File: src/rtl/vga_frame_reader.sv
// 640x480@60 VGA scan-out of a grayscale image held in the interpolation output memory.
// Define VGA_BORDER_EN to draw a 1-pixel white frame just outside the image window.
module vga_frame_reader #(
   parameter int H_ACTIVE = 640,
   parameter int H_FP     = 16,
   parameter int H_SYNC   = 96,
   parameter int H_BP     = 48,
   parameter int V_ACTIVE = 480,
   parameter int V_FP     = 10,
   parameter int V_SYNC   = 2,
   parameter int V_BP     = 33,
   parameter int RD_LAT   = 1
) (
   input  logic        clk,
   input  logic        reset,
   input  logic [15:0] dimensiones,
   input  logic [7:0]  pixel,
   output logic [18:0] DataAdr_VGA,
   output logic        hsync,
   output logic        vsync,
   output logic        blank_n,
   output logic [7:0]  vga_r,
   output logic [7:0]  vga_g,
   output logic [7:0]  vga_b,
   output logic        frame_start
);

   localparam int H_TOTAL = H_ACTIVE + H_FP + H_SYNC + H_BP;
   localparam int V_TOTAL = V_ACTIVE + V_FP + V_SYNC + V_BP;

   localparam logic [9:0] H_LAST = 10'(H_TOTAL - 1);
   localparam logic [9:0] V_LAST = 10'(V_TOTAL - 1);
   localparam logic [9:0] H_VIS  = 10'(H_ACTIVE);
   localparam logic [9:0] V_VIS  = 10'(V_ACTIVE);
   localparam logic [9:0] HS_BEG = 10'(H_ACTIVE + H_FP);
   localparam logic [9:0] HS_END = 10'(H_ACTIVE + H_FP + H_SYNC);
   localparam logic [9:0] VS_BEG = 10'(V_ACTIVE + V_FP);
   localparam logic [9:0] VS_END = 10'(V_ACTIVE + V_FP + V_SYNC);

   logic        r_tick;
   logic        r_first;
   logic [9:0]  r_h;
   logic [9:0]  r_v;
   logic [7:0]  r_w;
   logic [7:0]  r_hgt;
   logic [18:0] r_row;
   logic [18:0] r_adr;

   logic [RD_LAT:0]   r_hs_sh;
   logic [RD_LAT:0]   r_vs_sh;
   logic [RD_LAT:0]   r_vis_sh;
   logic [RD_LAT-1:0] r_show_sh;
   logic [RD_LAT-1:0] r_bdr_sh;
   logic [7:0]        r_pix;

   logic        w_h_end;
   logic        w_v_end;
   logic        w_latch;
   logic [9:0]  w_h_nxt;
   logic [9:0]  w_v_nxt;
   logic [7:0]  w_w_nxt;
   logic [7:0]  w_hgt_nxt;
   logic [9:0]  w_wz;
   logic [9:0]  w_hz;
   logic [18:0] w_row_nxt;
   logic        w_win_nxt;
   logic [18:0] w_adr_nxt;
   logic        w_hs;
   logic        w_vs;
   logic        w_vis;
   logic        w_show;
   logic        w_bdr;

   // Next counter position, used so the address lands together with the counters.
   assign w_h_end   = (r_h == H_LAST);
   assign w_v_end   = (r_v == V_LAST);
   assign w_h_nxt   = w_h_end ? 10'd0 : r_h + 10'd1;
   assign w_v_nxt   = !w_h_end ? r_v : (w_v_end ? 10'd0 : r_v + 10'd1);
   assign w_latch   = r_tick && ((w_h_end && w_v_end) || r_first);
   assign w_w_nxt   = w_latch ? dimensiones[15:8] : r_w;
   assign w_hgt_nxt = w_latch ? dimensiones[7:0]  : r_hgt;
   assign w_wz      = {2'b00, r_w};
   assign w_hz      = {2'b00, r_hgt};

   always_comb begin
      w_row_nxt = r_row;
      if (w_h_end) begin
         if (w_v_end) begin
            w_row_nxt = 19'd0;
         end else if (r_v < w_hz) begin
            w_row_nxt = r_row + {11'd0, r_w};
         end
      end
   end

   assign w_win_nxt = (w_h_nxt < {2'b00, w_w_nxt}) && (w_v_nxt < {2'b00, w_hgt_nxt});
   assign w_adr_nxt = w_win_nxt ? (w_row_nxt + {9'd0, w_h_nxt}) : 19'd0;

   assign w_hs   = !((r_h >= HS_BEG) && (r_h < HS_END));
   assign w_vs   = !((r_v >= VS_BEG) && (r_v < VS_END));
   assign w_vis  = (r_h < H_VIS) && (r_v < V_VIS);
   assign w_show = w_vis && (r_h < w_wz) && (r_v < w_hz);

`ifdef VGA_BORDER_EN
   assign w_bdr = (r_w != 8'd0) && (r_hgt != 8'd0) && w_vis &&
                  (((r_h == w_wz) && (r_v <= w_hz)) || ((r_v == w_hz) && (r_h <= w_wz)));
`else
   assign w_bdr = 1'b0;
`endif

   always_ff @(posedge clk or negedge reset) begin
      if (!reset) begin
         r_tick  <= 1'b0;
         r_first <= 1'b1;
         r_h     <= 10'd0;
         r_v     <= 10'd0;
         r_w     <= 8'd0;
         r_hgt   <= 8'd0;
         r_row   <= 19'd0;
         r_adr   <= 19'd0;
      end else begin
         r_tick <= !r_tick;
         if (r_tick) begin
            r_first <= 1'b0;
            r_h     <= w_h_nxt;
            r_v     <= w_v_nxt;
            r_w     <= w_w_nxt;
            r_hgt   <= w_hgt_nxt;
            r_row   <= w_row_nxt;
            r_adr   <= w_adr_nxt;
         end
      end
   end

   // Output alignment: flags ride a per-clk shift matching the memory read latency.
   always_ff @(posedge clk or negedge reset) begin
      if (!reset) begin
         r_hs_sh   <= '1;
         r_vs_sh   <= '1;
         r_vis_sh  <= '0;
         r_show_sh <= '0;
         r_bdr_sh  <= '0;
         r_pix     <= 8'd0;
      end else begin
         r_hs_sh[0]   <= w_hs;
         r_vs_sh[0]   <= w_vs;
         r_vis_sh[0]  <= w_vis;
         r_show_sh[0] <= w_show;
         r_bdr_sh[0]  <= w_bdr;
         for (int i = 1; i <= RD_LAT; i++) begin
            r_hs_sh[i]  <= r_hs_sh[i-1];
            r_vs_sh[i]  <= r_vs_sh[i-1];
            r_vis_sh[i] <= r_vis_sh[i-1];
         end
         for (int i = 1; i < RD_LAT; i++) begin
            r_show_sh[i] <= r_show_sh[i-1];
            r_bdr_sh[i]  <= r_bdr_sh[i-1];
         end
         if (r_show_sh[RD_LAT-1]) begin
            r_pix <= pixel;
         end else if (r_bdr_sh[RD_LAT-1]) begin
            r_pix <= 8'hFF;
         end else begin
            r_pix <= 8'd0;
         end
      end
   end

   assign DataAdr_VGA = r_adr;
   assign hsync       = r_hs_sh[RD_LAT];
   assign vsync       = r_vs_sh[RD_LAT];
   assign blank_n     = r_vis_sh[RD_LAT];
   assign vga_r       = r_pix;
   assign vga_g       = r_pix;
   assign vga_b       = r_pix;
   assign frame_start = r_tick && (r_h == 10'd0) && (r_v == 10'd0);

endmodule
File: config.mk
export PLATFORM = asap7
export DESIGN_NAME = vga_frame_reader
export DESIGN_NICKNAME = d
export VERILOG_FILES = /design/src/rtl/vga_frame_reader.sv
export SDC_FILE = /design/constraint.sdc
export NUM_CORES = 1
export LEC_CHECK = 0
export ABC_AREA = 0
export BUFFER_PORTS_ARGS = -buffer_cell BUFx2_ASAP7_75t_R
export CORE_MARGIN = 1.2
export CORE_UTILIZATION = 30
export CORNER = BC
export CTS_CLUSTER_SIZE = 10
export DETAILED_ROUTE_END_ITERATION = 16
export MAX_ROUTING_LAYER = M5
export PLACE_DENSITY = 0.52
export SETUP_SLACK_MARGIN = 15.0
export SLEW_MARGIN = 10
export SYNTH_ARGS = -nofsm -noshare
export SYNTH_HDL_FRONTEND = slang
export SYNTH_SLANG_ARGS = --single-unit
File: constraint.sdc
# times in ps, capacitances in fF
create_clock -name clk -period 575 [get_ports clk]
set_input_delay 115 -clock clk [delete_from_list [all_inputs] [get_ports clk]]
set_output_delay 115 -clock clk [all_outputs]
set_load 2 [all_outputs]
==> flow_metrics.py, run 1 <==
metrics = {
    "outcome": {
        "status": "complete, no violations",
    },
    "timing": {
        "rsz0062_at_grt": "false",
        "period_share_pct": 85.6,
        "tightest_slew_ps": 157,
        "hold_ws_ps": 31.0,
        "slew_headroom_pct": 50.8,
        "tns_ps": 0,
        "fin_skew_ps": 3.89,
        "finalMaxSlewViolations": 0,
        "clock.fmax_mhz": 2030,
        "finalHoldViolCount": 0,
        "min_period_ps": 492,
        "setup_viol": 0,
    },
    "clock_network": {
        "cts.sinks": 91,
        "cts_post_setup_buffers_inserted": 0,
        "ctsResizeCount": 0,
        "clockRootBuffer": "BUFx4",
        "cts_hold_repair.buffers": 0,
        "h-tree-depth": 3,
        "cts_buffer_depth": 2,
        "path_clk_slew_ps": 22,
        "cts_buffers": 9,
        "cts_tree": "done",
        "clk_latency_ps": 50,
    },
    "placement": {
        "port_buffers": 72,
        "dp_hpwl_mm": 1.60,
        "place.gp.congestion": 0.604,
    },
    "pwr": {
        "cellLeakagePower_nw": 60.0,
        "powerDensity_nw_per_um2": 2860,
        "vdd_drop_max_mv": 0.946,
    },
    "detailed_routing": {
        "dr_total_vias": 6701,
        "viasPerCell": 6.86,
        "avgRoutedWirePerCell_um": 2.17,
        "drtPass1Iterations": 3,
        "wl_m4_um": 126,
        "post-route-drc-count": 0,
        "ant_nets": 0,
        "wl_m3_um": 983,
        "drt-initial-drc-count": 144,
        "routed_wl_mm": 2.12,
        "m2_length_um": 980,
    },
    "logic_synthesis": {
        "synth_async_sr_flop_share_pct": 100,
        "yosys.area_share.simple_pct": 22.6,
        "yosysUniqueCellTypes": 44,
        "synthCells": 719,
        "ys.flop_type": "DFFASRHQNx1",
        "synth_top_area_share_pct": 35.9,
        "ys_top_cells_by_area": "DFFASRHQNx1, XNOR2x2, AO21x1",
        "yosysTopAreaCell": "DFFASRHQNx1",
        "synth-xor-area-share_pct": 8.86,
        "synth-seq-area-share_pct": 35.9,
        "postSynthAreaPerCell_sq_um": 0.134,
        "synth-compound-area-share_pct": 20.5,
        "synth_comb_area_leader": "simple AND/OR/NAND/NOR gates",
        "yosys.area_share.adder_pct": 3.30,
        "ys_ff_latch": 91,
        "yosys_warnings": 1,
        "synth_area_sq_um": 96.2,
    },
    "setup_path": {
        "criticalPathCategory": "reg -> reg",
        "crit_required_ps": 622,
        "cp-start-kind": "flop",
        "crit_fanout": 6,
        "worstPathArrival_ps": 539,
        "critPathCaptureType": "flop",
    },
    "grt": {
        "grt_start_max_net_pins": 46,
        "grt_pass1_wl_mm": 3.27,
        "grt_pass1_vias": 5985,
        "grt_usage_pct": 8.17,
        "grt.overflow.total": 0,
    },
    "die": {
        "coreArea_sq_um": 313,
        "num_rows": 65,
        "die_w_um": 20.3,
        "fp.dieArea_sq_um": 412,
        "ios": 73,
        "initial_core_util_pct": 30.8,
        "die_y_um": 20.3,
    },
    "final_layout": {
        "diodes": 0,
        "layout-drive-gt1-share_pct": 32.2,
        "fillers": 1611,
        "synthToLayoutAreaGrowth_pct": 11.3,
        "nets": 872,
    },
    "run": {
        "drv_cap": 0,
    },
    "min_path": {
        "min_path_type": "reg -> reg",
    },
}
## layer usage
layer / track usage, % / up-vias / share of wire (%)
M7: - / - / 0
M3: 11.9 / 255 / 46
M4: 1.37 / 29 / 5.9
M5: 1.36 / 0 / 1.6
M2: 16.0 / 3851 / 46
M6: - / 0 / 0
M1: - / 2566 / -
## synthesized netlist by cell type, types with 6 or more instances
master	count
AND2x2	29
AND3x1	21
AND4x1	11
AO21x1	50
AO221x1	7
AO22x1	15
AO32x1	8
AOI21x1	9
BUFx2	50
DFFASRHQNx1	91
INVx1	92
MAJx2	18
NAND2x1	45
NOR2x1	40
OA211x2	11
OA21x2	28
OA31x2	6
OAI21x1	17
OR2x2	24
OR3x1	31
OR4x1	14
OR5x1	6
XNOR2x2	41
XOR2x2	10
## logic make-up (layout without fill, tap and decap cells)
logic type,after synthesis,after routing
AO/OA/AOI/OAI,168,168
XOR/XNOR,53,53
adder cells (fa/ha/maj),22,22
buffers and inverters,150,188
flip-flops,91,91
other,1,91
AND/OR/NAND/NOR,234,234
## sequential cells by signal, summed over array words and instances (netlist names)
name and flops:
r_first 1, r_hs_sh 2, DataAdr_VGA 19, vga_b 8, r_hgt 8, r_v 10, r_w 8, r_row 19
r_show_sh 1, r_h 10, r_tick 1, r_vis_sh 2, r_vs_sh 2
## stage by stage
step           std cells  worst slack (ps)  area (sq um)  power [mW]  utilization, %
5_1_grt              977              65.2           107       0.319            34.2
2_1_floorplan        809               107           100       0.156               -
3_5_place_dp         961              86.4           105       0.166            33.7
4_1_cts              977              83.1           107       0.311            34.2
6_report             977              83.0           107       0.306            34.2
3_3_place_gp         961              89.7           105       0.166            33.7
## layout make-up
cell class	instances	area, sq um	share of cell area (%)
Inverter	92	4.02	3.76
Clock inverter	5	0.423	0.395
Tap cell	130	3.79	3.54
Multi-Input combinational cell	477	53.1	49.6
Timing Repair Buffer	80	6.01	5.61
Sequential cell	91	34.5	32.2
Tie cell	91	3.98	3.72
Clock buffer	11	1.22	1.14
## worst max-delay path, stage by stage (launching register included)
cell and delay, ps:
DFFASRHQNx1 58, NOR2x1 17, FAx1 16, INVx1 16
FAx1 22, MAJx2 26, MAJx2 22, MAJx2 21
MAJx2 21, FAx1 24, NAND2x1 17, OR3x1 32
OR2x2 27, OR5x1 35, XNOR2x2 23, NAND2x1 12
OR3x1 32, OR2x2 21, AO32x1 22, OR3x1 21
## power by group
| group | internal, mW | switching (mW) | leakage (nW) |
|---|---|---|---|
| Combinational | 0.00737 | 0.0144 | 49.3 |
| Clock | 0.0569 | 0.0878 | 1.27 |
| Sequential | 0.139 | 0.00115 | 9.42 |
## path summary, 6_finish.rpt
| check | depth (start not counted) | startpoint | end | slack (ps) |
|---|---|---|---|---|
| worst max register to register | 19 | r_row[0] | DataAdr_VGA[18] | 83 |
| worst min-delay path | 1 | r_hs_sh[0] | r_hs_sh[1] | 31 |
| min in group asynchronous | 1 | reset | DataAdr_VGA[16] | 77 |
| max in group asynchronous | 2 | reset | r_h[4] | 404 |
| worst max-delay path | 19 | r_row[0] | DataAdr_VGA[18] | 83 |
| worst min register to register | 1 | r_hs_sh[0] | r_hs_sh[1] | 31 |
## cell usage in the layout, fill, tap and decap left out, types with 28 or more instances in the layout
cell,count
INVx1,92
DFFASRHQNx1,91
TIEHIx1,91
BUFx2,73
AO21x1,50
NAND2x1,45
XNOR2x2,41
NOR2x1,40
OR3x1,31
AND2x2,29
OA21x2,28
Power figures use the tool's default switching activity.
==> run 2: changes to the inputs <==
- RECOVER_POWER: unset -> 50
- REMOVE_ABC_BUFFERS: unset -> 1
==> run 2 against run 1 <==
Sequential power about the same. Total power up 2.4%. Register-to-register slack worse by 11 ps. Largest power group unchanged.
==> flow_metrics.py, run 2 (same netlist as run 1, synthesis figures left out) <==
metrics = {
    "setup_path": {
        "crit_fanout": 15,
        "criticalPathCategory": "reg -> reg",
        "max_stage_delay_ps": 65,
        "critPathCaptureType": "flop",
        "worstSetupStartpoint": "r_h[2]",
        "worstPathArrival_ps": 551,
        "reg2reg_from": "r_h[2]",
        "cp-start-kind": "flop",
        "cp_cell_sequence": "OR5x2 -> OR5x1 -> BUFx3 -> OR3x1 -> NOR2x1 -> XNOR2x2 -> NAND2x1 -> AO22x1 -> AO222x2 -> OAI22x1 -> AOI221x1 -> OA211x2 -> OR3x1",
        "crit_top_cell": "OR3x1",
        "crit_required_ps": 623,
        "slowest_stage": "DFFASRHQNx1",
    },
    "grt": {
        "grt_start_max_net_pins": 43,
        "use_m3_pct": 12.9,
        "grt_pass1_vias": 6260,
        "grtUsagem4_pct": 1.30,
        "grt_usage_pct": 8.33,
        "grt_busiest_layer": "M2",
        "m2_usage_pct": 15.0,
        "grt_pass1_wl_mm": 3.33,
        "grt.overflow.total": 0,
    },
    "detailed_routing": {
        "drt-initial-drc-count": 146,
        "dr_total_vias": 6714,
        "post-route-drc-count": 0,
        "ant_nets": 0,
        "drtPass1Iterations": 3,
        "avgRoutedWirePerCell_um": 2.21,
        "viasPerCell": 6.84,
        "routed_wl_mm": 2.17,
    },
    "die": {
        "num_rows": 65,
        "ios": 73,
        "die_y_um": 20.3,
        "fp.dieArea_sq_um": 412,
        "die_w_um": 20.3,
        "coreArea_sq_um": 313,
        "initial_core_util_pct": 30.8,
    },
    "clock_network": {
        "cts_post_setup_buffers_inserted": 0,
        "path_clk_slew_ps": 22,
        "cts_buffer_depth": 2,
        "cts_hold_repair.buffers": 0,
        "clk_latency_ps": 51,
        "cts_buffers": 9,
        "cts_tree": "done",
        "cts.sinks": 91,
        "clockRootBuffer": "BUFx4",
        "h-tree-depth": 3,
        "ctsResizeCount": 0,
    },
    "timing": {
        "finalHoldViolCount": 0,
        "tns_ps": 0,
        "clock.fmax_mhz": 1990,
        "period_share_pct": 87.5,
        "tightest_slew_ps": 157,
        "rsz0062_at_grt": "false",
        "setup_viol": 0,
        "fin_skew_ps": 4.50,
        "min_period_ps": 503,
        "postLayoutSetupSlackWorst_ps": 71.8,
        "slew_headroom_pct": 51.1,
        "finalMaxSlewViolations": 0,
    },
    "pwr": {
        "internal_power_uw": 208,
        "power.switching_uw": 105,
        "p_total_uw": 314,
        "pwr-share-clk_pct": 48.6,
        "swShare_pct": 33.6,
        "power_frac_seq_pct": 44.5,
        "combPwrFrac_pct": 6.9,
        "powerDensity_nw_per_um2": 2920,
        "vdd_drop_max_mv": 0.907,
        "cellLeakagePower_nw": 60.4,
    },
    "outcome": {
        "status": "complete, no violations",
    },
    "placement": {
        "dp_slack_ps": 74.6,
        "place.gp.congestion": 0.593,
        "port_buffers": 72,
        "dp_hpwl_mm": 1.63,
    },
    "final_layout": {
        "nets": 876,
        "synthToLayoutAreaGrowth_pct": 11.6,
        "layout-drive-gt1-share_pct": 32.5,
        "layout_common_cells": "INVx1, DFFASRHQNx1, TIEHIx1",
        "diodes": 0,
        "final_common_cell": "INVx1",
    },
    "min_path": {
        "min_path_type": "reg -> reg",
        "min_from": "r_hs_sh[0]",
    },
    "run": {
        "drv_cap": 0,
    },
}
==> run 2: changes by cell type in the layout (fill, tap and decap cells not counted), sizes merged <==
cell	before	now
BUF	91	95
==> run 2: worst max-delay path, delay by kind of cell (launching register included) <==
kind | cells | cell delay (ps)
and+or+nand+nor | 6 | 188
xor gates and xnor gates | 1 | 25
buffers and inverters | 1 | 32
DFF | 1 | 65
AOI/OAI and AO/OA | 5 | 181
==> run 2: layout make-up <==
class                           instances  area [sq um]
Clock buffer                           11          1.33
Tie cell                               91          3.98
Inverter                               92          4.02
Timing Repair Buffer                   84          6.21
Multi-Input combinational cell        477          53.1
Fill cell                            1605           205
Clock inverter                          5         0.423
Tap cell                              130          3.79
Sequential cell                        91          34.5
==> run 2: worst paths after layout <==
path,to,slack (ps),cells past startpoint
hold / removal,r_hs_sh[1],29,1
hold reg to reg,r_hs_sh[1],29,1
min in group asynchronous,vga_b[2],90,1
max in group asynchronous,r_w[2],381,2
setup reg to reg,DataAdr_VGA[18],72,13
setup / recovery,DataAdr_VGA[18],72,13
==> run 2: routing by layer <==
layer,wire length (um),share of wire [%]
M2,939,43
M5,75,3.5
M4,106,4.9
M6,0,0
M3,1050,48
M7,0,0
==> run 2: per-stage QoR <==
step                cell area [sq um]  hold slack (ps)  utilization (%)  cells
floorplan                        95.6             30.8                -    751
global placement                  106             31.4             33.8    965
detailed placement                106             31.5             33.8    965
CTS                               107             29.9             34.4    981
global route                      107             31.7             34.3    981
finish                            107             29.0             34.3    981
==> run 2: power groups by stage <==
| stage | Sequential, mW | Clock, mW | Combinational (mW) |
|---|---|---|---|
| after floorplan | 0.144 | 0 | 0.0118 |
| final | 0.140 | 0.152 | 0.0216 |
| after detailed placement | 0.144 | 0 | 0.0219 |
| after global routing | 0.140 | 0.163 | 0.0233 |
| after global placement | 0.144 | 0 | 0.0218 |
| after CTS | 0.140 | 0.156 | 0.0219 |
==> run 3: changes to the inputs <==
- ABC_AREA: 0 -> 1
==> run 3 against run 2 <==
Maximum frequency grew 8.8%. Synthesized area grew 11%. Sequential share of layout area is 2.8 points lower. Clock power is 7% lower. Core utilization decreased by 0.70 points. Critical path type unchanged. Largest power group is now registers.
==> flow_metrics.py, run 3 <==
metrics = {
    "outcome": {
        "status": "complete, no violations",
    },
    "die": {
        "coreArea_sq_um": 350,
        "initial_core_util_pct": 30.4,
        "die_w_um": 21.2,
        "fp.dieArea_sq_um": 451,
        "num_rows": 69,
        "die_y_um": 21.2,
        "ios": 73,
    },
    "clock_network": {
        "cts.sinks": 91,
        "cts_buffers": 9,
        "cts_hold_repair.buffers": 0,
        "path_clk_slew_ps": 23,
        "cts_post_setup_buffers_inserted": 0,
        "clockRootBuffer": "BUFx4",
        "ctsResizeCount": 0,
        "cts_buffer_depth": 2,
        "h-tree-depth": 3,
        "clk_latency_ps": 52,
        "cts_tree": "done",
    },
    "logic_synthesis": {
        "ys.flop_type": "DFFASRHQNx1",
        "yosysTopAreaCell": "DFFASRHQNx1",
        "ys_top_cells_by_area": "DFFASRHQNx1, NOR2x1, NAND2x1",
        "yosysUniqueCellTypes": 39,
        "synth_top_area_share_pct": 32.4,
        "ys_ff_latch": 91,
        "yosys_warnings": 1,
        "synth_area_sq_um": 107,
        "yosysMostFrequentCell": "INVx1",
        "synth-seq-area-share_pct": 32.4,
        "synth_async_sr_flop_share_pct": 100,
        "postSynthAreaPerCell_sq_um": 0.123,
        "synthCells": 867,
        "synthTopCellsByCount": "INVx1, NOR2x1, NAND2x1",
    },
    "timing": {
        "tightest_slew_ps": 176,
        "finalMaxSlewViolations": 0,
        "rsz0062_at_grt": "false",
        "finalHoldViolCount": 0,
        "setup_viol": 0,
        "fin_skew_ps": 5.28,
        "period_share_pct": 80.4,
        "min_period_ps": 462,
        "tns_ps": 0,
        "clock.fmax_mhz": 2160,
        "slew_headroom_pct": 45.0,
    },
    "setup_path": {
        "reg2reg_to": "DataAdr_VGA[9]",
        "max_stage_delay_ps": 65,
        "rr_worst_depth": 18,
        "crit_required_ps": 610,
        "slowest_stage": "DFFASRHQNx1",
        "cp_cell_sequence": "NOR2x2 -> AND3x4 -> NAND2x2 -> NOR2x2 -> AOI21x1 -> NOR2x2 -> INVx4 -> NAND2x2 -> NAND2x2 -> AND2x2 -> NOR2x1 -> AOI21x1 -> NAND2x1 -> NOR3x1 -> NAND2x2 -> NOR2x2 -> INVx1 -> OAI22x1",
        "worstSetupStartpoint": "r_h[0]",
        "worstPathArrival_ps": 498,
        "crit_path_end": "DataAdr_VGA[9]",
        "cp_num_buf_inv": 2,
        "regToRegSetupSlack_ps": 113,
        "crit_fanout": 18,
        "reg2reg_from": "r_h[0]",
        "crit_family": "simple AND/OR/NAND/NOR gates",
        "crit_cells": 18,
        "cp-start-kind": "flop",
        "critPathCaptureType": "flop",
        "criticalPathCategory": "reg -> reg",
    },
    "grt": {
        "use_m3_pct": 12.1,
        "grt_usage_pct": 8.07,
        "grt_start_max_net_pins": 46,
        "grtUsagem4_pct": 1.41,
        "grt_pass1_wl_mm": 3.55,
        "m2_usage_pct": 15.5,
        "grt.overflow.total": 0,
        "grt_pass1_vias": 6568,
        "grt_busiest_layer": "M2",
    },
    "detailed_routing": {
        "dr_total_vias": 7211,
        "avgRoutedWirePerCell_um": 2.02,
        "drt-initial-drc-count": 118,
        "post-route-drc-count": 0,
        "routed_wl_mm": 2.30,
        "wl_m3_mm": 1.10,
        "ant_nets": 0,
        "wl_m4_um": 114,
        "m2_length_mm": 1.04,
        "drtPass1Iterations": 2,
        "viasPerCell": 6.34,
    },
    "pwr": {
        "power_frac_seq_pct": 48.2,
        "powerDensity_nw_per_um2": 2700,
        "cellLeakagePower_nw": 66.5,
        "power.switching_uw": 107,
        "combPwrFrac_pct": 7.2,
        "pwr-share-clk_pct": 44.6,
        "swShare_pct": 33.7,
        "vdd_drop_max_mv": 1.13,
        "internal_power_uw": 211,
    },
    "final_layout": {
        "layout_common_cells": "INVx1, NOR2x1, NAND2x1",
        "synthToLayoutAreaGrowth_pct": 10.5,
        "diodes": 0,
        "final_common_cell": "INVx1",
        "layout-drive-gt1-share_pct": 21.2,
        "fillers": 1788,
        "final_util_pct": 33.6,
        "nets": 1025,
    },
    "placement": {
        "place.gp.congestion": 0.589,
        "port_buffers": 72,
        "dp_hpwl_mm": 1.80,
    },
    "min_path": {
        "min_path_type": "reg -> reg",
    },
    "run": {
        "drv_cap": 0,
    },
}
-- run 3: layout make-up --
class | count | area [sq um] | share of cell area [%]
Clock buffer | 10 | 1.09 | 0.929
Multi-Input combinational cell | 569 | 61.1 | 51.9
Inverter | 156 | 6.94 | 5.89
Sequential cell | 91 | 34.5 | 29.3
Timing Repair Buffer | 77 | 5.63 | 4.78
Tap cell | 138 | 4.02 | 3.42
Clock inverter | 6 | 0.481 | 0.409
Tie cell | 91 | 3.98 | 3.38
-- run 3: worst min path at each step --
stage          startpoint         end  slack (ps)  cells after the start
3_3_place_gp   r_vs_sh[0]  r_vs_sh[1]          31                      1
4_1_cts        r_hs_sh[0]  r_hs_sh[1]          31                      1
6_report       r_hs_sh[0]  r_hs_sh[1]          31                      1
2_1_floorplan  r_hs_sh[0]  r_hs_sh[1]          31                      1
5_1_grt        r_hs_sh[0]  r_hs_sh[1]          32                      1
3_5_place_dp   r_hs_sh[0]  r_hs_sh[1]          31                      1
-- run 3: cell families (layout without fill, tap and decap cells) --
logic type	count (synthesis)	in the layout	share of synthesized area, %
DFF	91	91	32.4
AOI/OAI and AO/OA	186	186	19.2
and+or+nand+nor	334	334	30.8
buffers and inverters	206	249	10.2
other	1	91	0.0410
xor gates and xnor gates	39	39	5.87
adders and majority gates	10	10	1.50
-- run 3: stage by stage --
stage          std cells  total power, mW  setup WS, ps  area (sq um)  hold WS, ps
2_1_floorplan        907            0.168          46.6           107         30.8
3_3_place_gp        1122            0.182           121           116         31.1
3_5_place_dp        1122            0.182           118           116         31.1
4_1_cts             1138            0.324           114           118         31.0
5_1_grt             1138            0.332          90.1           118         31.6
6_report            1138            0.318           113           118         30.8
-- run 3: per-layer routing --
metal  vias up  share of wire, %
M5           0               1.9
M3         238                48
M7           -                 0
M4          39               5.0
M2        4062                45
M1        2872                 -
M6           0                 0
-- run 3: power groups by stage --
stage	Sequential, mW	Combinational (mW)	Clock [mW]
final	0.153	0.0229	0.142
after global routing	0.153	0.0248	0.154
after CTS	0.153	0.0233	0.147
after detailed placement	0.158	0.0233	0
after global placement	0.158	0.0232	0
after floorplan	0.158	0.00954	0
